This design was run with a modified .lib file in place of the original IHP SG13G2 PDK's. Gate delays, capacitances and power were changed (see the excerpt below), so these are not the results of the original IHP SG13G2. The PDK's .lef, .gds and wire RC files are unchanged.

`src/rtl/led_bank_driver_pkg.sv`:
```
// Shared mode encoding and defaults for the LED bank driver.
// LED_BREATHE_EN selects whether mode 2 decodes as BREATHE or falls back to COUNT.
package led_bank_driver_pkg;

    typedef enum logic [1:0] {
        MODE_COUNT   = 2'd0,
        MODE_CHASE   = 2'd1,
        MODE_BREATHE = 2'd2,
        MODE_STATIC  = 2'd3
    } mode_e;

    localparam int LED_BANK_W = 8;

    function automatic mode_e decode_mode(input mode_e raw);
`ifdef LED_BREATHE_EN
        return raw;
`else
        return (raw == MODE_BREATHE) ? MODE_COUNT : raw;
`endif
    endfunction

endpackage

```
`src/rtl/led_bank_driver_switch_debounce.sv`:
```
// Two-flop synchroniser followed by a two-sample agreement filter per bit.
// The sample tick comes from outside so the whole panel shares one timebase.
module switch_debounce #(
    parameter int WIDTH = 8
) (
    input  logic             clk,
    input  logic             rst_n,
    input  logic             sample_tick,
    input  logic [WIDTH-1:0] din,
    output logic [WIDTH-1:0] dout
);

    logic [WIDTH-1:0] sync1_q, sync1_d;
    logic [WIDTH-1:0] sync2_q, sync2_d;
    logic [WIDTH-1:0] samp_q,  samp_d;
    logic [WIDTH-1:0] deb_q,   deb_d;

    always_comb begin
        sync1_d = din;
        sync2_d = sync1_q;
        samp_d  = sample_tick ? sync2_q : samp_q;
    end

    // A bit only moves when the current sample repeats the previous one.
    for (genvar gi = 0; gi < WIDTH; gi++) begin : g_bit
        assign deb_d[gi] = (sample_tick && (sync2_q[gi] == samp_q[gi])) ? sync2_q[gi]
                                                                       : deb_q[gi];
    end

    always_ff @(posedge clk or negedge rst_n) begin
        if (!rst_n) begin
            sync1_q <= '0;
            sync2_q <= '0;
            samp_q  <= '0;
            deb_q   <= '0;
        end else begin
            sync1_q <= sync1_d;
            sync2_q <= sync2_d;
            samp_q  <= samp_d;
            deb_q   <= deb_d;
        end
    end

    assign dout = deb_q;

endmodule

```
`src/rtl/led_bank_driver.sv`:
```
// Multi-bank LED driver: free-running counter feeding COUNT/CHASE/BREATHE/STATIC patterns,
// each masked by debounced DIP switches. BREATHE PWM logic is built only with LED_BREATHE_EN.
module led_bank_driver
    import led_bank_driver_pkg::*;
#(
    parameter int NUM_BANKS = 3,
    parameter int BANK_W    = LED_BANK_W,
    parameter int CNT_W     = 32,
    parameter int PWM_W     = 8,
    parameter int STEP_LOG2 = 22,
    parameter int DB_LOG2   = 20
) (
    input  logic                          clk,
    input  logic                          rst_n,
    input  logic [NUM_BANKS*BANK_W-1:0]   dsw,
    input  logic [1:0]                    mode,
    input  logic                          hold,
    output logic [NUM_BANKS*BANK_W-1:0]   lb
);

    localparam int LEDS  = NUM_BANKS * BANK_W;
    localparam int POS_W = (LEDS > 1) ? $clog2(LEDS) : 1;
    localparam logic [POS_W-1:0] LAST_POS = POS_W'(LEDS - 1);

    logic [CNT_W-1:0] cnt_q, cnt_d;
    logic [POS_W-1:0] pos_q, pos_d;
    logic [1:0]       mode_s1_q, mode_s1_d;
    logic [1:0]       mode_s2_q, mode_s2_d;
    mode_e            mode_q, mode_d, mode_eff;
    logic [LEDS-1:0]  lb_q, lb_d;
    logic [LEDS-1:0]  mask, count_pat, chase_pat;
    logic             db_tick, step_tick, mode_chg;

    // Both ticks derive from cnt, so hold also stalls debounce and chase.
    assign db_tick   = (&cnt_q[DB_LOG2-1:0]) && !hold;
    assign step_tick = (&cnt_q[STEP_LOG2-1:0]) && !hold;

    switch_debounce #(
        .WIDTH (LEDS)
    ) u_debounce (
        .clk         (clk),
        .rst_n       (rst_n),
        .sample_tick (db_tick),
        .din         (dsw),
        .dout        (mask)
    );

    always_comb begin
        cnt_d     = hold ? cnt_q : cnt_q + CNT_W'(1);
        mode_s1_d = mode;
        mode_s2_d = mode_s1_q;
        mode_d    = mode_e'(mode_s2_q);
        mode_chg  = (mode_d != mode_q);
        mode_eff  = decode_mode(mode_q);
    end

    // A mode change restarts the chase even when a step tick lands on the same clock.
    always_comb begin
        pos_d = pos_q;
        if (mode_chg) begin
            pos_d = '0;
        end else if (step_tick) begin
            pos_d = (pos_q == LAST_POS) ? '0 : pos_q + POS_W'(1);
        end
    end

    for (genvar gi = 0; gi < NUM_BANKS; gi++) begin : g_bank
        assign count_pat[gi*BANK_W +: BANK_W] = cnt_q[CNT_W-1 -: BANK_W] & mask[gi*BANK_W +: BANK_W];
    end

    assign chase_pat = (LEDS'(1) << pos_q) & mask;

`ifdef LED_BREATHE_EN
    logic [PWM_W-1:0] phase;
    logic [PWM_W-1:0] duty;
    logic [PWM_W:0]   tri_t;
    logic             pwm_on;

    // Triangle duty: rising for the first half of t, mirrored for the second.
    always_comb begin
        phase  = cnt_q[PWM_W-1:0];
        tri_t  = cnt_q[CNT_W-1 -: PWM_W+1];
        duty   = tri_t[PWM_W] ? ~tri_t[PWM_W-1:0] : tri_t[PWM_W-1:0];
        pwm_on = (phase < duty);
    end
`endif

    always_comb begin
        lb_d = count_pat;
        case (mode_eff)
            MODE_CHASE:   lb_d = chase_pat;
            MODE_STATIC:  lb_d = mask;
`ifdef LED_BREATHE_EN
            MODE_BREATHE: lb_d = pwm_on ? mask : '0;
`endif
            default:      lb_d = count_pat;
        endcase
    end

    always_ff @(posedge clk or negedge rst_n) begin
        if (!rst_n) begin
            cnt_q     <= '0;
            pos_q     <= '0;
            mode_s1_q <= '0;
            mode_s2_q <= '0;
            mode_q    <= MODE_COUNT;
            lb_q      <= '0;
        end else begin
            cnt_q     <= cnt_d;
            pos_q     <= pos_d;
            mode_s1_q <= mode_s1_d;
            mode_s2_q <= mode_s2_d;
            mode_q    <= mode_d;
            lb_q      <= lb_d;
        end
    end

    assign lb = lb_q;

endmodule

```
`config.mk`:
```
export PLATFORM = ihp-sg13g2
export DESIGN_NAME = led_bank_driver
export DESIGN_NICKNAME = d
export VERILOG_FILES = /design/src/rtl/led_bank_driver_pkg.sv /design/src/rtl/led_bank_driver_switch_debounce.sv /design/src/rtl/led_bank_driver.sv
export SDC_FILE = /design/constraint.sdc
export NUM_CORES = 1
export LEC_CHECK = 0
export BUFFER_PORTS_ARGS = -buffer_cell sg13g2_buf_2
export CAP_MARGIN = 20
export CORE_MARGIN = 22
export CORE_UTILIZATION = 62
export CTS_CLUSTER_SIZE = 4
export DETAILED_ROUTE_END_ITERATION = 7
export LIB_FILES = /design/modified/sg13g2_stdcell_typ_1p20V_25C.lib
export PLACE_DENSITY = 0.95
export SYNTH_ARGS = -nofsm -noshare
export SYNTH_HDL_FRONTEND = slang
export SYNTH_SLANG_ARGS = --single-unit
```
`constraint.sdc`:
```
create_clock -name clk -period 2.45 [get_ports clk]
set_input_delay 0.49 -clock clk [delete_from_list [all_inputs] [get_ports clk]]
set_output_delay 0.49 -clock clk [all_outputs]
set_load 0.05 [all_outputs]
```
`ihp-sg13g2_excerpts/config.mk`:
```
# Some lines of ihp-sg13g2/config.mk
# A value set with ?= is a default, which the design's own settings replace.
export DONT_USE_CELLS += \
sg13g2_lgcp_1 \
sg13g2_sighold \
sg13g2_slgcp_1 \
sg13g2_dfrbp_2
export MIN_ROUTING_LAYER    ?= Metal2
export MAX_ROUTING_LAYER    ?= Metal5
```
`ihp-sg13g2_excerpts/tech.lef`:
```
# Some lines of ihp-sg13g2/lef/sg13g2_tech.lef
LAYER Metal1
  TYPE ROUTING ;
  DIRECTION HORIZONTAL ;
  PITCH 0.42 ;
  WIDTH 0.16 ;
END Metal1
LAYER Metal2
  TYPE ROUTING ;
  DIRECTION VERTICAL ;
  PITCH 0.48 ;
  WIDTH 0.20 ;
END Metal2
LAYER Metal3
  TYPE ROUTING ;
  DIRECTION HORIZONTAL ;
  PITCH 0.42 ;
  WIDTH 0.20 ;
END Metal3
LAYER Metal4
  TYPE ROUTING ;
  DIRECTION VERTICAL ;
  PITCH 0.48 ;
  WIDTH 0.20 ;
END Metal4
LAYER Metal5
  TYPE ROUTING ;
  DIRECTION HORIZONTAL ;
  PITCH 0.42 ;
  WIDTH 0.20 ;
END Metal5
# Some lines of ihp-sg13g2/lef/sg13g2_stdcell.lef
SITE CoreSite
  CLASS CORE ;
  SIZE 0.48 BY 3.78 ;
END CoreSite
```
`ihp-sg13g2_excerpts/setRC.tcl`:
```
# Some lines of ihp-sg13g2/setRC.tcl
# kohm/um and pF/um, for estimates until the routed wires are extracted.
set_layer_rc -layer Metal2 -resistance 2.53519E-03 -capacitance 1.69121E-04
set_layer_rc -layer Metal3 -resistance 1.54329E-03 -capacitance 1.82832E-04
set_layer_rc -layer Metal4 -resistance 6.31424E-04 -capacitance 1.66454E-04
set_layer_rc -layer Metal5 -resistance 6.84051E-04 -capacitance 8.57431E-05
set_wire_rc -signal -resistance 2.07259E-03 -capacitance 1.73072E-04
set_wire_rc -clock -resistance 2.48603E-03 -capacitance 1.44812E-04
```
`ihp-sg13g2_excerpts/modified/cells.lib`:
```
/* modified .lib: these are not the original PDK's values */
/* Excerpt of the modified library that the flow read. It holds, for a selection of cell families,
   the type with the most total area after synthesis of the first run. It also covers part of the
   worst setup path after synthesis of the first run. Some of that path's arcs have their delay
   table, with only the index points near the path's slews and loads. Where several tables fit an
   arc's edges, the slowest sets its delay; tables that set no delay on this path are left out. The
   other tables are samples, cut to their first index points. Everything else is left out. */
/* /design/modified/sg13g2_stdcell_typ_1p20V_25C.lib (modified) */
library (sg13g2_stdcell_typ_1p20V_25C) {
  delay_model : table_lookup;
  capacitive_load_unit (1,pf);
  leakage_power_unit : "1pW";
  time_unit : "1ns";
  voltage_unit : "1V";
  nom_voltage : 1.2;
  power_lut_template (POWER_7x7ds1) {
    variable_1 : input_transition_time;
    variable_2 : total_output_net_capacitance;
  }
  lu_table_template (TIMING_DELAY_7x7ds1) {
    variable_1 : input_net_transition;
    variable_2 : total_output_net_capacitance;
  }
  power_lut_template (passive_POWER_7x1ds1) {
    variable_1 : input_transition_time;
  }
  cell (sg13g2_a21oi_1) {
    area : 9.072;
    cell_leakage_power : 154.544;
    pin (Y) {
      direction : "output";
      function : "!((A1*A2)+B1)";
      max_capacitance : 0.3;
      timing () {
        related_pin : "A1";
        timing_sense : negative_unate;
        timing_type : combinational;
        cell_rise (TIMING_DELAY_7x7ds1) {
          index_1 ("0.0186, 0.0966, 0.174");
          index_2 ("0.001, 0.0234, 0.039");
          values ( \
            "0.0337753, 0.128666, 0.19349", \
            "0.0523064, 0.152037, 0.217166", \
            "0.0624504, 0.171685, 0.237643" \
          );
        }
      }
      internal_power () {
        related_pin : "B1";
        rise_power (POWER_7x7ds1) {
          index_1 ("0.0186, 0.0966, 0.174");
          index_2 ("0.001, 0.0234");
          values ( \
            "0.00227092, 0.00272402", \
            "0.00221073, 0.00247201", \
            "0.00236667, 0.00239449" \
          );
        }
      }
    }
    pin (A1) {
      direction : "input";
      capacitance : 0.00250155;
    }
    pin (A2) {
      direction : "input";
      capacitance : 0.00253108;
    }
    pin (B1) {
      direction : "input";
      capacitance : 0.00238898;
    }
  }
  cell (sg13g2_and4_1) {
    area : 14.5152;
    cell_leakage_power : 157.985;
    pin (X) {
      direction : "output";
      function : "(A*B*C*D)";
      max_capacitance : 0.3;
      timing () {
        related_pin : "C";
        timing_sense : positive_unate;
        timing_type : combinational;
        cell_rise (TIMING_DELAY_7x7ds1) {
          index_1 ("0.0186, 0.0966");
          index_2 ("0.001, 0.0234");
          values ( \
            "0.112612, 0.18168", \
            "0.136108, 0.205416" \
          );
        }
      }
    }
    pin (A) {
      direction : "input";
      capacitance : 0.00165884;
    }
    pin (B) {
      direction : "input";
      capacitance : 0.00174705;
    }
    pin (C) {
      direction : "input";
      capacitance : 0.00174383;
    }
    pin (D) {
      direction : "input";
      capacitance : 0.0017494;
    }
  }
  cell (sg13g2_buf_1) {
    area : 7.2576;
    pin (X) {
      direction : "output";
      function : "A";
      max_capacitance : 0.3;
      timing () {
        related_pin : "A";
        timing_sense : positive_unate;
        timing_type : combinational;
        cell_fall (TIMING_DELAY_7x7ds1) {
          index_1 ("0.0186, 0.0966");
          index_2 ("0.001, 0.0234, 0.039");
          values ( \
            "0.0411047, 0.084155, 0.111364", \
            "0.0666754, 0.110866, 0.138126" \
          );
        }
      }
    }
    pin (A) {
      direction : "input";
      capacitance : 0.00199178;
    }
  }
  cell (sg13g2_buf_2) {
    area : 9.072;
    cell_leakage_power : 114.373;
    pin (X) {
      direction : "output";
      function : "A";
      max_capacitance : 0.6;
      timing () {
        related_pin : "A";
        timing_sense : positive_unate;
        timing_type : combinational;
        cell_rise (TIMING_DELAY_7x7ds1) {
          index_1 ("0.0186, 0.0966");
          index_2 ("0.001, 0.0468");
          values ( \
            "0.0437333, 0.0984376", \
            "0.0729366, 0.128484" \
          );
        }
      }
    }
    pin (A) {
      direction : "input";
      capacitance : 0.00230495;
    }
  }
  cell (sg13g2_dfrbpq_1) {
    area : 48.9888;
    cell_leakage_power : 439.044;
    pin (Q) {
      direction : "output";
      function : "IQ";
      max_capacitance : 0.3;
      timing () {
        related_pin : "CLK";
        timing_sense : non_unate;
        timing_type : rising_edge;
        cell_rise (TIMING_DELAY_7x7ds1) {
          index_1 ("0.0186, 0.0966");
          index_2 ("0.001, 0.0234, 0.039");
          values ( \
            "0.15006, 0.212694, 0.254277", \
            "0.186128, 0.249314, 0.291009" \
          );
        }
      }
    }
    pin (CLK) {
      direction : "input";
      capacitance : 0.0026035;
      internal_power () {
        rise_power (passive_POWER_7x1ds1) {
          index_1 ("0.0186, 0.0966");
          values ( \
            "0.0113782, 0.0109803" \
          );
        }
      }
    }
    pin (D) {
      direction : "input";
      capacitance : 0.00133444;
    }
    pin (RESET_B) {
      direction : "input";
      capacitance : 0.00478146;
    }
    ff (IQ,IQN) {
      clear : "RESET_B'";
      clocked_on : "CLK";
      next_state : "D";
    }
  }
  cell (sg13g2_inv_1) {
    area : 5.4432;
    cell_leakage_power : 75.6038;
    pin (Y) {
      direction : "output";
      function : "!(A)";
      max_capacitance : 0.3;
      timing () {
        related_pin : "A";
        timing_sense : negative_unate;
        timing_type : combinational;
        cell_rise (TIMING_DELAY_7x7ds1) {
          index_1 ("0.0186, 0.0966");
          index_2 ("0.001, 0.0234");
          values ( \
            "0.0152179, 0.0628237", \
            "0.0294767, 0.0942605" \
          );
        }
      }
    }
    pin (A) {
      direction : "input";
      capacitance : 0.00243733;
    }
  }
  cell (sg13g2_mux2_1) {
    area : 18.144;
    cell_leakage_power : 184.754;
    pin (X) {
      direction : "output";
      function : "(!S*A0)+(S*A1)";
      max_capacitance : 0.3;
      timing () {
        related_pin : "A0";
        timing_sense : positive_unate;
        timing_type : combinational;
        cell_rise (TIMING_DELAY_7x7ds1) {
          index_1 ("0.0186, 0.0966");
          index_2 ("0.001, 0.0234, 0.039");
          values ( \
            "0.06221, 0.117818, 0.152772", \
            "0.0901744, 0.146045, 0.181074" \
          );
        }
      }
    }
    pin (A0) {
      direction : "input";
      capacitance : 0.00236347;
    }
    pin (A1) {
      direction : "input";
      capacitance : 0.00245192;
    }
    pin (S) {
      direction : "input";
      capacitance : 0.00429276;
    }
  }
  cell (sg13g2_nand2_1) {
    area : 7.2576;
    cell_leakage_power : 99.1196;
    pin (Y) {
      direction : "output";
      function : "!(A*B)";
      max_capacitance : 0.3;
    }
    pin (A) {
      direction : "input";
      capacitance : 0.00271277;
    }
    pin (B) {
      direction : "input";
      capacitance : 0.00279943;
    }
  }
  cell (sg13g2_nand3_1) {
    area : 9.072;
    pin (Y) {
      direction : "output";
      function : "!(A*B*C)";
      max_capacitance : 0.3;
      timing () {
        related_pin : "B";
        timing_sense : negative_unate;
        timing_type : combinational;
        cell_fall (TIMING_DELAY_7x7ds1) {
          index_1 ("0.0186, 0.0966");
          index_2 ("0.001, 0.0234, 0.039");
          values ( \
            "0.0549142, 0.194302, 0.290093", \
            "0.0816799, 0.229757, 0.326031" \
          );
        }
      }
    }
    pin (A) {
      direction : "input";
      capacitance : 0.00270698;
    }
    pin (B) {
      direction : "input";
      capacitance : 0.00282892;
    }
    pin (C) {
      direction : "input";
      capacitance : 0.00280042;
    }
  }
  cell (sg13g2_nand3b_1) {
    area : 12.7008;
    pin (Y) {
      direction : "output";
      function : "!(!A_N*B*C)";
      max_capacitance : 0.3;
      timing () {
        related_pin : "A_N";
        timing_sense : positive_unate;
        timing_type : combinational;
        cell_fall (TIMING_DELAY_7x7ds1) {
          index_1 ("0.0186, 0.0966");
          index_2 ("0.001, 0.0234");
          values ( \
            "0.0784325, 0.220479", \
            "0.11094, 0.253006" \
          );
        }
      }
    }
    pin (A_N) {
      direction : "input";
      capacitance : 0.00208921;
    }
    pin (B) {
      direction : "input";
      capacitance : 0.0027947;
    }
    pin (C) {
      direction : "input";
      capacitance : 0.00281045;
    }
  }
  cell (sg13g2_nor2_1) {
    area : 7.2576;
    cell_leakage_power : 58.0465;
    pin (Y) {
      direction : "output";
      function : "!(A+B)";
      max_capacitance : 0.3;
    }
    pin (A) {
      direction : "input";
      capacitance : 0.00279743;
    }
    pin (B) {
      direction : "input";
      capacitance : 0.00268554;
    }
  }
  cell (sg13g2_nor3_2) {
    area : 16.3296;
    pin (Y) {
      direction : "output";
      function : "!(A+B+C)";
      max_capacitance : 0.6;
      timing () {
        related_pin : "C";
        timing_sense : negative_unate;
        timing_type : combinational;
        cell_rise (TIMING_DELAY_7x7ds1) {
          index_1 ("0.0186, 0.0966, 0.174");
          index_2 ("0.001, 0.0468, 0.078");
          values ( \
            "0.0356494, 0.195215, 0.300884", \
            "0.0535361, 0.217786, 0.324008", \
            "0.0645191, 0.241355, 0.347533" \
          );
        }
      }
    }
    pin (A) {
      direction : "input";
      capacitance : 0.00529891;
    }
    pin (B) {
      direction : "input";
      capacitance : 0.00529166;
    }
    pin (C) {
      direction : "input";
      capacitance : 0.0051261;
    }
  }
  cell (sg13g2_o21ai_1) {
    area : 9.072;
    cell_leakage_power : 130.439;
    pin (Y) {
      direction : "output";
      function : "!((A1+A2)*B1)";
      max_capacitance : 0.3;
      timing () {
        related_pin : "A1";
        timing_sense : negative_unate;
        timing_type : combinational;
        cell_rise (TIMING_DELAY_7x7ds1) {
          index_1 ("0.0186, 0.0966");
          index_2 ("0.001, 0.0234");
          values ( \
            "0.0688467, 0.230336", \
            "0.0982087, 0.263713" \
          );
        }
      }
      internal_power () {
        related_pin : "B1";
        rise_power (POWER_7x7ds1) {
          index_1 ("0.0186, 0.0966");
          index_2 ("0.001, 0.0234, 0.039");
          values ( \
            "0.00134639, 0.00175468, 0.00174862", \
            "0.00122446, 0.00156704, 0.00159802" \
          );
        }
      }
    }
    pin (A1) {
      direction : "input";
      capacitance : 0.00259609;
    }
    pin (A2) {
      direction : "input";
      capacitance : 0.00257226;
    }
    pin (B1) {
      direction : "input";
      capacitance : 0.00247142;
    }
  }
  cell (sg13g2_or4_1) {
    area : 14.5152;
    cell_leakage_power : 85.6352;
    pin (X) {
      direction : "output";
      function : "(A+B+C+D)";
      max_capacitance : 0.3;
      timing () {
        related_pin : "A";
        timing_sense : positive_unate;
        timing_type : combinational;
        cell_rise (TIMING_DELAY_7x7ds1) {
          index_1 ("0.0186, 0.0966, 0.174");
          index_2 ("0.001, 0.0234");
          values ( \
            "0.0520135, 0.105637", \
            "0.0851851, 0.138691", \
            "0.108107, 0.162564" \
          );
        }
      }
    }
    pin (A) {
      direction : "input";
      capacitance : 0.00258785;
    }
    pin (B) {
      direction : "input";
      capacitance : 0.00249715;
    }
    pin (C) {
      direction : "input";
      capacitance : 0.00246439;
    }
    pin (D) {
      direction : "input";
      capacitance : 0.00238229;
    }
  }
  cell (sg13g2_xnor2_1) {
    area : 14.5152;
    cell_leakage_power : 144.128;
    pin (Y) {
      direction : "output";
      function : "!(A^B)";
      max_capacitance : 0.3;
      timing () {
        related_pin : "B";
        timing_sense : positive_unate;
        timing_type : combinational;
        when : "A";
        cell_fall (TIMING_DELAY_7x7ds1) {
          index_1 ("0.0186, 0.0966");
          index_2 ("0.001, 0.0234");
          values ( \
            "0.0640265, 0.145239", \
            "0.0925226, 0.175883" \
          );
        }
      }
    }
    pin (A) {
      direction : "input";
      capacitance : 0.00444121;
    }
    pin (B) {
      direction : "input";
      capacitance : 0.00401976;
    }
  }
}
```
# results with the modified .lib
Word level (Yosys, flattened, before mapping)
Cells that the tools add are included.
- input port bits: 29
- register bits: 163
- logic and storage cells: 104
- output and inout bits: 24
- bitwise operators: 4
- add/sub/neg operators: 2
- shift-type cells: 1
- multiplexer cells: 5
- reduce and logical (&&, ||, !) cells: 30
- eq/ne operators: 29
- operators by type and width (operator ; count):
    $pmux 24 s2 ; 1
    $add 32x1->32 const B ; 1
    $logic_and 1x1->1 ; 26
    $and 24x24->24 ; 1
    $and 8x8->8 ; 3
    $eq 1x1->1 ; 24
    $shl 1x5->24 const A ; 1
    $reduce_and 22->1 ; 1
    $reduce_and 20->1 ; 1
    $mux 5 ; 3
    $add 5x1->5 const B ; 1
    $eq 5x5->1 const B ; 1
    $eq 2x2->1 const B ; 2
    $eq 2x1->1 const B ; 1
    $mux 2 ; 1
    $ne 2x2->1 ; 1
    $reduce_bool 2->1 ; 1
    $logic_not 1->1 ; 1

Longest topological paths before layout
Gate-level depths: netlist of the first run.
- depth after elaboration: 4
- depth in mapped cells: 9
- mapped depth without buffers: 5

Hierarchy
A second synthesis of the first run with hierarchy kept.
- cells, all modules: 492
- area, all modules: 11675.7 um^2
- modules (own cells, without submodules) (module ; sequential area each (um^2) ; cells an instance ; times used ; area each (um^2)):
    switch_debounce ; 4702.9 ; 224 ; 1 ; 6404.8
    led_bank_driver ; 3282.2 ; 268 ; 1 ; 5270.8

Least setup slack after synthesis of the first run
No wires, ideal clock.
- kind: input-to-reg
- from: input port hold
- to: register cnt_q[28]
- data required time: 2.334 ns
- arrival: 1.170 ns
- stages on the path: 8
- setup time: 0.116 ns
- buffers on the path: 3
- slack: 1.164 ns
- cells stage by stage: nand3b_1 buf_1 nor3_2 and4_1 buf_2 buf_8 nand3_1 xnor2_1
- RTL lines (what ; RTL line ; text):
    start: declaration ; led_bank_driver.sv:17 ; input logic hold,
    end signal: assignment ; led_bank_driver.sv:109 ; cnt_q <= cnt_d;
    end: declaration ; led_bank_driver.sv:25 ; logic [CNT_W-1:0] cnt_q, cnt_d;

Worst setup path after layout of the first run
- from: input port hold
- to: register u_debounce.samp_q[7]
- word-level cells in the longest chain between the ends: 2
- ends and longest elaborated chain (what ; RTL line ; text):
    $logic_not 1->1 ; led_bank_driver.sv:35 ; assign db_tick = (&cnt_q[DB_LOG2-1:0]) && !hold;
    $logic_and 1x1->1 ; led_bank_driver.sv:35 ;
    end signal: assignment ; led_bank_driver_switch_debounce.sv:39 ; samp_q <= samp_d;
    end: declaration ; led_bank_driver_switch_debounce.sv:15 ; logic [WIDTH-1:0] samp_q, samp_d;
No other way between the ends.
A chain may end at the register's enable or synchronous reset.

Use of the excerpt's cells after synthesis of the first run
- instances and area (cell type ; count ; area (um^2)):
    dfrbpq_1 ; 163 ; 7985.2
    o21ai_1 ; 76 ; 689.5
    a21oi_1 ; 75 ; 680.4
    xnor2_1 ; 28 ; 406.4
    nand2_1 ; 49 ; 355.6
    nand3_1 ; 21 ; 190.5
    inv_1 ; 28 ; 152.4
    buf_2 ; 9 ; 81.6
    buf_1 ; 9 ; 65.3
    nor2_1 ; 9 ; 65.3
    and4_1 ; 3 ; 43.5
    nand3b_1 ; 2 ; 25.4
    mux2_1 ; 1 ; 18.1
    nor3_2 ; 1 ; 16.3
    or4_1 ; 1 ; 14.5
    types not in the excerpt (10) ; 50 ; 584.2
    all cells ; 525 ; 11374.5

Cell delays on the worst setup path before layout of the first run
No wires, ideal clock.
- kind: input-to-reg
- input arrival: 0.4900 ns
- arc by arc (cell type ; arc ; edges ; slew at the input (ns) ; fanout ; load (pF) ; cell delay (ns)):
    nand3b_1 ; A_N to Y ; fall to fall ; 0.0000 ; 1 ; 0.0020 ; 0.0768
    buf_1 ; A to X ; fall to fall ; 0.0492 ; 6 ; 0.0200 ; 0.0880
    nor3_2 ; C to Y ; fall to rise ; 0.0548 ; 5 ; 0.0122 ; 0.0834
    and4_1 ; C to X ; rise to rise ; 0.0962 ; 1 ; 0.0023 ; 0.1402
    buf_2 ; A to X ; rise to rise ; 0.0305 ; 6 ; 0.0211 ; 0.0723
    buf_8 ; A to X ; rise to rise ; 0.0425 ; 10 ; 0.0276 ; 0.0608
    nand3_1 ; B to Y ; rise to fall ; 0.0220 ; 1 ; 0.0040 ; 0.0748
    xnor2_1 ; B to Y ; fall to fall ; 0.0690 ; 1 ; 0.0013 ; 0.0837
- arrival: 1.1700 ns
- data required time: 2.3336 ns
- slack: 1.1636 ns

# results with the modified .lib
==> summary.txt, run 1 <==
Run status
  – Outcome: complete, but fails checks
  – Failing checks: max-fanout violations

Clocking
  – CTS tree: done
  – Bufs on Longest Clock Path: 3
  – CTS Buf Count: 49
  – Hold_buf cts: 0
  – H-tree levels: 5
  – # clock sinks: 163
  – Clock Latency Late Sink: 0.31 ns
  – Clock tree root buffer cell: buf_4
  – Post-CTS Setup Bufs: 0
  – Post-cts sizing count: 0
  – CTS clk-pin slew, worst paths: ~0.030 ns

Power and ir drop
  – PwrDens: ~430 mW/mm^2
  – Pwr Total: 0.00552 W
  – Max IR drop VDD: 0.00483 V
  – Leakage: 425 nW

Critical path
  – Crit. End Element: register
  – R2R Path End: u_debounce.samp_q[7]
  – CP Data Required Time: 2.62 ns
  – Worst reg2reg setup slack: 0.72 ns
  – Origin of the worst setup path: hold
  – Reg2reg start: cnt_q[10]
  – Reg2Reg Depth: 7
  – CP Class: input pin to register
  – Crit path capture: u_debounce.samp_q[7]
  – Crit Path Max Fanout: 8
  – CP Data Arrival Time: 1.91 ns
  – Worst Setup Start Kind: input pin

Detailed routing
  – # DRC: 0
  – Initial DRC count: about 350
  – ANT nets after route: 0
  – Iteration count of the initial detailed-routing pass: 4
  – Via density: 7.09
  – Routed len/inst: 30.7 um
  – Routed WL: just over 20000 um
  – Via count: 4639

STA
  – Max-fanout violation count: 1
  – Period utilization: 71.3%
  – Slew of the pin with the lowest slew margin: 0.469 ns
  – Setup TNS: 0 ns
  – Final Hold Viols: 0
  – Tmin final: 1.75 ns
  – Relative slew slack: 81.3%
  – F_max: 0.573 GHz
  – RSZ-0062 raised after global routing: no
  – Slew Limit Fails: 0
  – Worst clock skew: approximately 0.0095 ns
  – Setup-failing EPs final: 0

Die
  – Num ports: 53
  – Die width: 179 um
  – Rows: 35
  – Starting Density: between 60% and 70%
  – Die height: 179 um
  – Tap cell count: 0
  – Die Area: 0.0322 mm^2
  – Core box area: about 0.018 mm^2

Cells and area
  – Proportion of layout cells with a drive suffix above 1: between 10% and 20%
  – Final instance count without filler cells: 654
  – Antenna Diode Count: 0
  – Area delta synth->final: 12.6%
  – Nets: slightly below 700

Hold path
  – Worst Hold Class: register to register

Global routing
  – Gr busiest metal: Metal2
  – All-Layer GR Usage: a little under 9%
  – Pin count of the biggest net entering global routing: 17
  – Vias in the first global route: between 4000 and 5000
  – First-pass GRT wire length: roughly 31000 um
  – Initial antenna violation count: 0
  – Overflow after GRT: 0
  – GR Layer Usage Metal4: 0.545%
  – GR Util Metal3: 11.7%
  – Routing usage on Metal2: between 20% and 30%

Run
  – MaxCap Viol Count: 0

Synth
  – Mean Syn Cell Area: 21.7 um^2
  – Count of cell types in the netlist: 25
  – Sequential area share after synthesis: 70.2%
  – Ys Warns: 1
  – Syn Inst Count: 525
  – Top-area cell type share of the netlist area: 70.2%
  – Yosys reg bits: 163
  – Post-Syn Nets: 554
  – Cell accounting for the most synthesized area: dfrbpq_1
  – Dominant cells by area after synthesis: dfrbpq_1 70%, o21ai_1 6.1%, a21oi_1 6.0%
  – Mapped Area: about 0.011 mm^2

Place
  – DP Wirelength: approximately 14000 um
  – Placer congestion estimate: between 0.4 and 0.5
  – Port Buf Inserts: 52
  – Cell count after placement: 602
[Yosys cell counts]
cell type  number
a21oi_1        75
and2_1          3
and3_1          3
and4_1          3
buf_1           9
buf_2           9
buf_4           4
buf_8           3
dfrbpq_1      163
inv_1          28
mux2_1          1
nand2_1        49
nand2b_1       10
nand3_1        21
nand3b_1        2
nand4_1        11
nor2_1          9
nor2b_1         4
nor3_1          5
nor3_2          1
nor4_1          1
o21ai_1        76
or4_1           1
xnor2_1        28
xor2_1          6
[power by group]
group / switching, W / total, W / internal (W)
Sequential: 0.0000367 / 0.00384 / 0.00380
Combinational: 0.0000770 / 0.000114 / 0.0000373
Clock: 0.000643 / 0.00157 / 0.000930
[area by class of cell]
type,count,area [um^2]
clock buffers,49,856
clock inverters,3,16.3
fillers,684,5100
inverters,28,152
multi-input cells,309,2960
flip-flops and latches,163,7990
repair buffers,102,838
[state kept, by name, summed over array words and instances (netlist names)]
| signal | count |
|---|---|
| cnt_q | 32 |
| lb | 24 |
| u_debounce.dout | 24 |
| u_debounce.samp_q | 24 |
| u_debounce.sync1_q | 24 |
| u_debounce.sync2_q | 24 |
| pos_q | 5 |
| mode_d | 2 |
| mode_q | 2 |
| mode_s1_q | 2 |
[how the worst min path moves through the flow]
stage | slack (ns) | to | start | cells after the start
floorplan | 0.18 | mode_d[0] | mode_s1_q[0] | 0
global placement | 0.18 | u_debounce.sync2_q[4] | u_debounce.sync1_q[4] | 0
detailed placement | 0.18 | u_debounce.sync2_q[12] | u_debounce.sync1_q[12] | 0
CTS | 0.18 | u_debounce.sync2_q[17] | u_debounce.sync1_q[17] | 0
global route | 0.19 | u_debounce.sync2_q[17] | u_debounce.sync1_q[17] | 0
finish | 0.18 | u_debounce.sync2_q[8] | u_debounce.sync1_q[8] | 0
[worst max-delay path, cell delays in order]
cell	delay (ns)
buf_2	0.05
nand3b_1	0.24
nor3_2	0.16
nand4_1	0.45
buf_1	0.18
buf_1	0.09
buf_1	0.10
o21ai_1	0.13
[per-layer routing]
metal | up-vias | part of all wire (%) | wire length (um)
Metal1 | 2191 | - | -
Metal3 | 292 | 39 | 7760
Metal2 | 2149 | 53 | 10600
Metal4 | 7 | 8.5 | 1710
Metal5 | - | 0.21 | 42
[layout by cell type (no fill, tap or decap)]
cell type	n
nand2b_1	10
and3_1	3
o21ai_1	76
dfrbpq_1	163
nand3b_1	2
nor2_1	9
xor2_1	6
buf_1	48
and2_1	3
and4_1	3
nor3_1	5
inv_1	31
nor4_1	1
nor3_2	1
xnor2_1	28
or4_1	1
buf_4	33
buf_2	54
buf_8	16
mux2_1	1
nand3_1	21
nand2_1	49
nor2b_1	4
nand4_1	11
a21oi_1	75
[through the flow]
stage               hold slack, ns  instance area [um^2]  setup slack, ns  utilization [%]
global route                 0.186                 12800            0.601             71.5
global placement             0.176                 11900            0.607             66.7
CTS                          0.180                 12800            0.754             71.5
floorplan                    0.176                 11400             1.16                -
finish                       0.180                 12800            0.704             71.5
detailed placement           0.176                 11900            0.525             66.7
[cell families after synthesis]
| group | synth area share (%) |
|---|---|
| AOI/OAI and AO/OA | 12.0 |
| xor gates and xnor gates | 4.34 |
| buffers and inverters | 3.76 |
| DFF | 70.2 |
| muxes | 0.160 |
| and+or+nand+nor | 9.49 |
Power figures use the tool's default switching activity.
==> run 2: changes to the inputs <==
CORE_UTILIZATION = 58   (was 62)
PLACE_DENSITY = 0.91   (was 0.95)
clock period = 1.65 ns   (was 2.45 ns; I/O delays follow)
# results with the modified .lib
==> run 2 against run 1 <==
  * The run still ends with max-fanout violations unresolved
  * Setup slack got worse by 0.52 ns
  * Register-to-register slack got worse by 0.53 ns
  * Hold slack got worse by 0.037 ns
  * Die area rose by 5.2%
  * Core utilization fell by 0.57 points
  * First-iteration DRC count rose by 2.5%
  * Sequential power rose by 49%
  * Global-route usage fell by 0.25 points
  * Largest cell class unchanged
  * Largest power group unchanged
  * Highest routed layer unchanged
==> summary.txt, run 2 (same netlist as run 1, synthesis figures left out) <==
Run status
  – Outcome: complete, but fails checks
  – Failing checks: max-fanout violations

Detailed routing
  – Routed len/inst: 32.2 um
  – Detail Route Metal3 WL: 8350 um
  – ANT nets after route: 0
  – Metal2 wire length: roughly 11000 um
  – Iteration count of the initial detailed-routing pass: 5
  – # DRC: 0
  – Via density: a little over 7
  – Metal4 wire len: between 1500 and 2000 um
  – Routed WL: 21200 um
  – Initial DRC count: 362
  – Via count: around 4700

Cells and area
  – Most frequent cells in the layout: 163 x dfrbpq_1, 76 x o21ai_1, 75 x a21oi_1, 55 x buf_2, 51 x buf_1
  – Nets: around 700
  – Post-route cell area: 0.0135 mm^2
  – Proportion of layout cells with a drive suffix above 1: 16.0%
  – Most common cell after layout, fill and taps aside: dfrbpq_1
  – Reg with most FFs: cnt_q
  – Area delta synth->final: 18.6%
  – Antenna Diode Count: 0
  – Utilization of the core after routing: 71.0%
  – Max reg flops: 32

Place
  – Placed Area: ~0.012 mm^2
  – Placer congestion estimate: 0.501
  – Port Buf Inserts: 52
  – Dpl ws: approximately 0.26 ns
  – DP Wirelength: 13400 um

Clocking
  – CTS tree: done
  – Bufs on Longest Clock Path: 3
  – Post-cts sizing count: 0
  – CTS clk-pin slew, worst paths: around 0.020 ns
  – CTS Buf Count: between 40 and 50
  – Hold_buf cts: 0
  – Clock Latency Late Sink: 0.26 ns
  – # clock sinks: 163
  – Post-CTS Setup Bufs: 0
  – Clock tree root buffer cell: buf_8
  – H-tree levels: 5

STA
  – Setup TNS: 0 ns
  – Slew Limit Fails: 0
  – Relative slew slack: approximately 89%
  – Slew of the pin with the lowest slew margin: 0.273 ns
  – Setup-failing EPs final: 0
  – F_max: 0.684 GHz
  – Tmin final: 1.46 ns
  – Worst clock skew: 0.00840 ns
  – Final Hold Viols: 0
  – Max-fanout violation count: 1
  – RSZ-0062 raised after global routing: no
  – Period utilization: 88.6%
  – Setup WS post-layout: around 0.19 ns

Critical path
  – Crit Path Max Fanout: 8
  – Crit. End Element: register
  – Worst Setup Start Kind: register
  – CP Data Required Time: about 1.8 ns
  – Worst reg2reg setup slack: 0.19 ns
  – CP Data Arrival Time: approximately 1.6 ns
  – Reg2Reg Depth: 8
  – CP Class: register to register

Die
  – Die Area: 0.0339 mm^2
  – Die height: 184 um
  – Starting Density: 59.8%
  – Rows: 36
  – Num ports: 53
  – Tap cell count: 0
  – Die width: 184 um
  – Core box area: 0.0190 mm^2

Global routing
  – Initial antenna violation count: 0
  – All-Layer GR Usage: ~8.5%
  – First-pass GRT wire length: 32600 um
  – Vias in the first global route: 4696
  – Overflow after GRT: 0
  – Pin count of the biggest net entering global routing: 17

Power and ir drop
  – Leakage: approximately 470 nW
  – PwrDens: between 700 and 800 mW/mm^2
  – Max IR drop VDD: 0.00944 V

Run
  – MaxCap Viol Count: 0

Hold path
  – Worst Hold Class: input pin to register
  – Hold Crit Depth: 1
run 2: layout make-up:
type,instances,area (um^2)
clock buffer,49,1500
clock inverter,3,16.3
fill,720,5520
inverter,28,152
multi-input combinational,309,2960
sequential,163,7990
timing repair buffer,106,869
run 2: path summary, 6_finish.rpt:
path,from,to
max in group asynchronous,rst_n,pos_q[3]
setup reg to reg,cnt_q[4],u_debounce.dout[9]
hold reg to reg,u_debounce.sync1_q[16],u_debounce.sync2_q[16]
setup / recovery,cnt_q[4],u_debounce.dout[9]
hold / removal,dsw[1],u_debounce.sync1_q[1]
min in group asynchronous,rst_n,u_debounce.sync1_q[12]
run 2: critical path: stages, from the launching register on:
cell      delay (ns)
dfrbpq_1        0.21
nand4_1         0.24
nor3_2          0.18
nand4_1         0.14
buf_2           0.12
buf_2           0.09
buf_1           0.11
o21ai_1         0.16
a21oi_1         0.08
run 2: where the power goes:
part           switching, W  internal, W
registers         0.0000518      0.00566
clock network       0.00120      0.00275
logic              0.000117    0.0000579
run 2: metrics by stage:
step / cells / power (W) / hold slack, ns
2_1_floorplan: 525 / 0.00579 / 0.176
3_3_place_gp: 606 / 0.00589 / 0.176
3_5_place_dp: 606 / 0.00590 / 0.176
4_1_cts: 658 / 0.00984 / 0.128
5_1_grt: 658 / 0.0101 / 0.118
6_report: 658 / 0.00983 / 0.143
run 2: routing by layer:
metal / part of all wire, % / up-vias / GRT usage (%)
Metal5: 0.16 / - / 0
Metal4: 8.9 / 8 / 1.48
Metal3: 39 / 303 / 11.6
Metal2: 51 / 2220 / 22.4
Metal1: - / 2183 / -
==> run 3: changes to the inputs <==
CORE_MARGIN = default   (was 22)
GPL_ROUTABILITY_DRIVEN = 0   (was default)
PLACE_DENSITY = 0.83   (was 0.91)
# results with the modified .lib
==> run 3 against run 2 <==
  * The run still ends with max-fanout violations unresolved
  * Register-to-register slack better by 0.05 ns
  * Highest routed layer unchanged
  * Largest cell class unchanged
  * Critical path type unchanged
  * Non-clock buffer count up 9
  * Via count is 4.4% lower
  * Combinational power about the same
  * Design area increased by 0.57%
  * Largest power group unchanged
  * Sequential share of layout area shrank 0.33 points
  * Setup slack improved by 0.050 ns
==> summary.txt, run 3 (same netlist as run 1, synthesis figures left out) <==
Die
  – Tap cell count: 0
  – Starting Density: 59.8%
  – Rows: 36
  – Num ports: 53
  – Die width: 175 um
  – Die Area: roughly 0.03 mm^2
  – Core box area: roughly 0.019 mm^2
  – Die height: 175 um

Clocking
  – Bufs on Longest Clock Path: 3
  – Post-CTS Setup Bufs: 0
  – CTS tree: done
  – Hold_buf cts: 0
  – H-tree levels: 5
  – Post-cts sizing count: 0
  – Clock Latency Late Sink: around 0.26 ns
  – CTS clk-pin slew, worst paths: about 0.02 ns
  – # clock sinks: 163
  – CTS Buf Count: 49
  – Clock tree root buffer cell: buf_8

Critical path
  – Crit Path Max Fanout: 8
  – CP max-delay cell: and4_1
  – Worst Setup Start Kind: register
  – Crit. End Element: register
  – Reg2Reg Depth: 7
  – Slowest Stage Delay on Critical Path: between 0.2 and 0.25 ns
  – CP Data Arrival Time: roughly 1.6 ns
  – Reg2reg start: cnt_q[5]
  – Crit path capture: u_debounce.dout[17]
  – CP Data Required Time: 1.79 ns
  – Origin of the worst setup path: cnt_q[5]
  – R2R Path End: u_debounce.dout[17]
  – CP Class: register to register
  – Worst reg2reg setup slack: 0.24 ns
  – CP Cell Sequence: nand4_1 > nor3_2 > and4_1 > buf_1 > buf_1 > a21oi_1 > a21oi_1

Global routing
  – Overflow after GRT: 0
  – Pin count of the biggest net entering global routing: 17
  – Initial antenna violation count: 0
  – First-pass GRT wire length: between 30000 and 40000 um
  – Vias in the first global route: 4625
  – All-Layer GR Usage: 8.64%

STA
  – Final Hold Viols: 0
  – RSZ-0062 raised after global routing: no
  – F_max: 0.708 GHz
  – Max-fanout violation count: 1
  – Worst clock skew: 0.00866 ns
  – Setup TNS: 0 ns
  – Slew Limit Fails: 0
  – Slew of the pin with the lowest slew margin: 0.264 ns
  – Setup-failing EPs final: 0
  – Period utilization: between 80 and 90%
  – Setup WS post-layout: 0.238 ns
  – Relative slew slack: 89.5%
  – Tmin final: between 1 and 1.5 ns

Place
  – Port Buf Inserts: 52
  – DP Wirelength: between 10000 and 15000 um
  – Dpl ws: 0.126 ns

Detailed routing
  – Via density: around 6.8
  – Initial DRC count: about 280
  – Routed WL: 19000 um
  – ANT nets after route: 0
  – Iteration count of the initial detailed-routing pass: 4
  – # DRC: 0
  – Via count: 4507
  – Routed len/inst: 28.5 um

Power and ir drop
  – Max IR drop VDD: between 0.02 and 0.025 V
  – PwrDens: 721 mW/mm^2
  – Leakage: ~460 nW

Cells and area
  – Proportion of layout cells with a drive suffix above 1: 16.2%
  – Most frequent cells in the layout: 163 x dfrbpq_1, 76 x o21ai_1, 75 x a21oi_1, 57 x buf_2, 57 x buf_1
  – Nets: between 600 and 700
  – Reg with most FFs: cnt_q
  – Final-layout fill cell count: 730
  – Area delta synth->final: 19.3%
  – Most common cell after layout, fill and taps aside: dfrbpq_1
  – Antenna Diode Count: 0
  – Max reg flops: 32

Hold path
  – Worst Hold Class: input pin to register
  – Hold Crit Depth: 1

Run status
  – Outcome: complete, but fails checks
  – Failing checks: max-fanout violations

Run
  – MaxCap Viol Count: 0
run 3: cell count changes in the layout (fill, tap and decap cells not counted), sizes merged:
cell	previous run	this run
buf	155	164
run 3: area by class of cell:
cell class,instances,area (um^2),share of cell area (%)
multi-input cells,309,2960,21.8
repair buffers,115,945,6.97
clock inverters,3,16.3,0.120
clock buffers,49,1500,11.1
flip-flops and latches,163,7990,58.9
inverters,28,152,1.12
run 3: worst max-delay path, delay by kind of cell (launching register included):
kind	cells	cell delay, ns
buffers and inverters	2	0.32
AO/OA/AOI/OAI	2	0.13
AND/OR/NAND/NOR	3	0.63
flip-flops	1	0.21
run 3: how the worst min path moves through the flow:
stage | startpoint | to | slack [ns]
floorplan | mode_s1_q[0] | mode_d[0] | 0.18
global placement | u_debounce.sync1_q[18] | u_debounce.sync2_q[18] | 0.18
detailed placement | u_debounce.sync1_q[1] | u_debounce.sync2_q[1] | 0.18
CTS | dsw[2] | u_debounce.sync1_q[2] | 0.13
global route | dsw[3] | u_debounce.sync1_q[3] | 0.11
finish | dsw[2] | u_debounce.sync1_q[2] | 0.14
run 3: report_power, final:
group / total, W / switching (W) / internal (W)
Sequential: 0.00571 / 0.0000556 / 0.00566
Clock: 0.00390 / 0.00115 / 0.00275
Combinational: 0.000175 / 0.000115 / 0.0000594
Total: 0.00978 / 0.00132 / 0.00846
run 3: stage by stage:
step	utilization, %	area, um^2	cells	hold WS (ns)	power (W)
2_1_floorplan	-	11400	525	0.176	0.00579
3_3_place_gp	63.3	12000	614	0.176	0.00589
3_5_place_dp	63.3	12000	614	0.176	0.00591
4_1_cts	71.3	13500	666	0.129	0.00982
5_1_grt	71.4	13600	667	0.111	0.0100
6_report	71.4	13600	667	0.143	0.00978
run 3: layer usage:
layer	routed length, um	vias to the layer above	global-route usage [%]
Metal1	-	2215	-
Metal4	1160	5	0.870
Metal5	21	-	0
Metal3	7700	201	12.5
Metal2	10100	2086	22.5
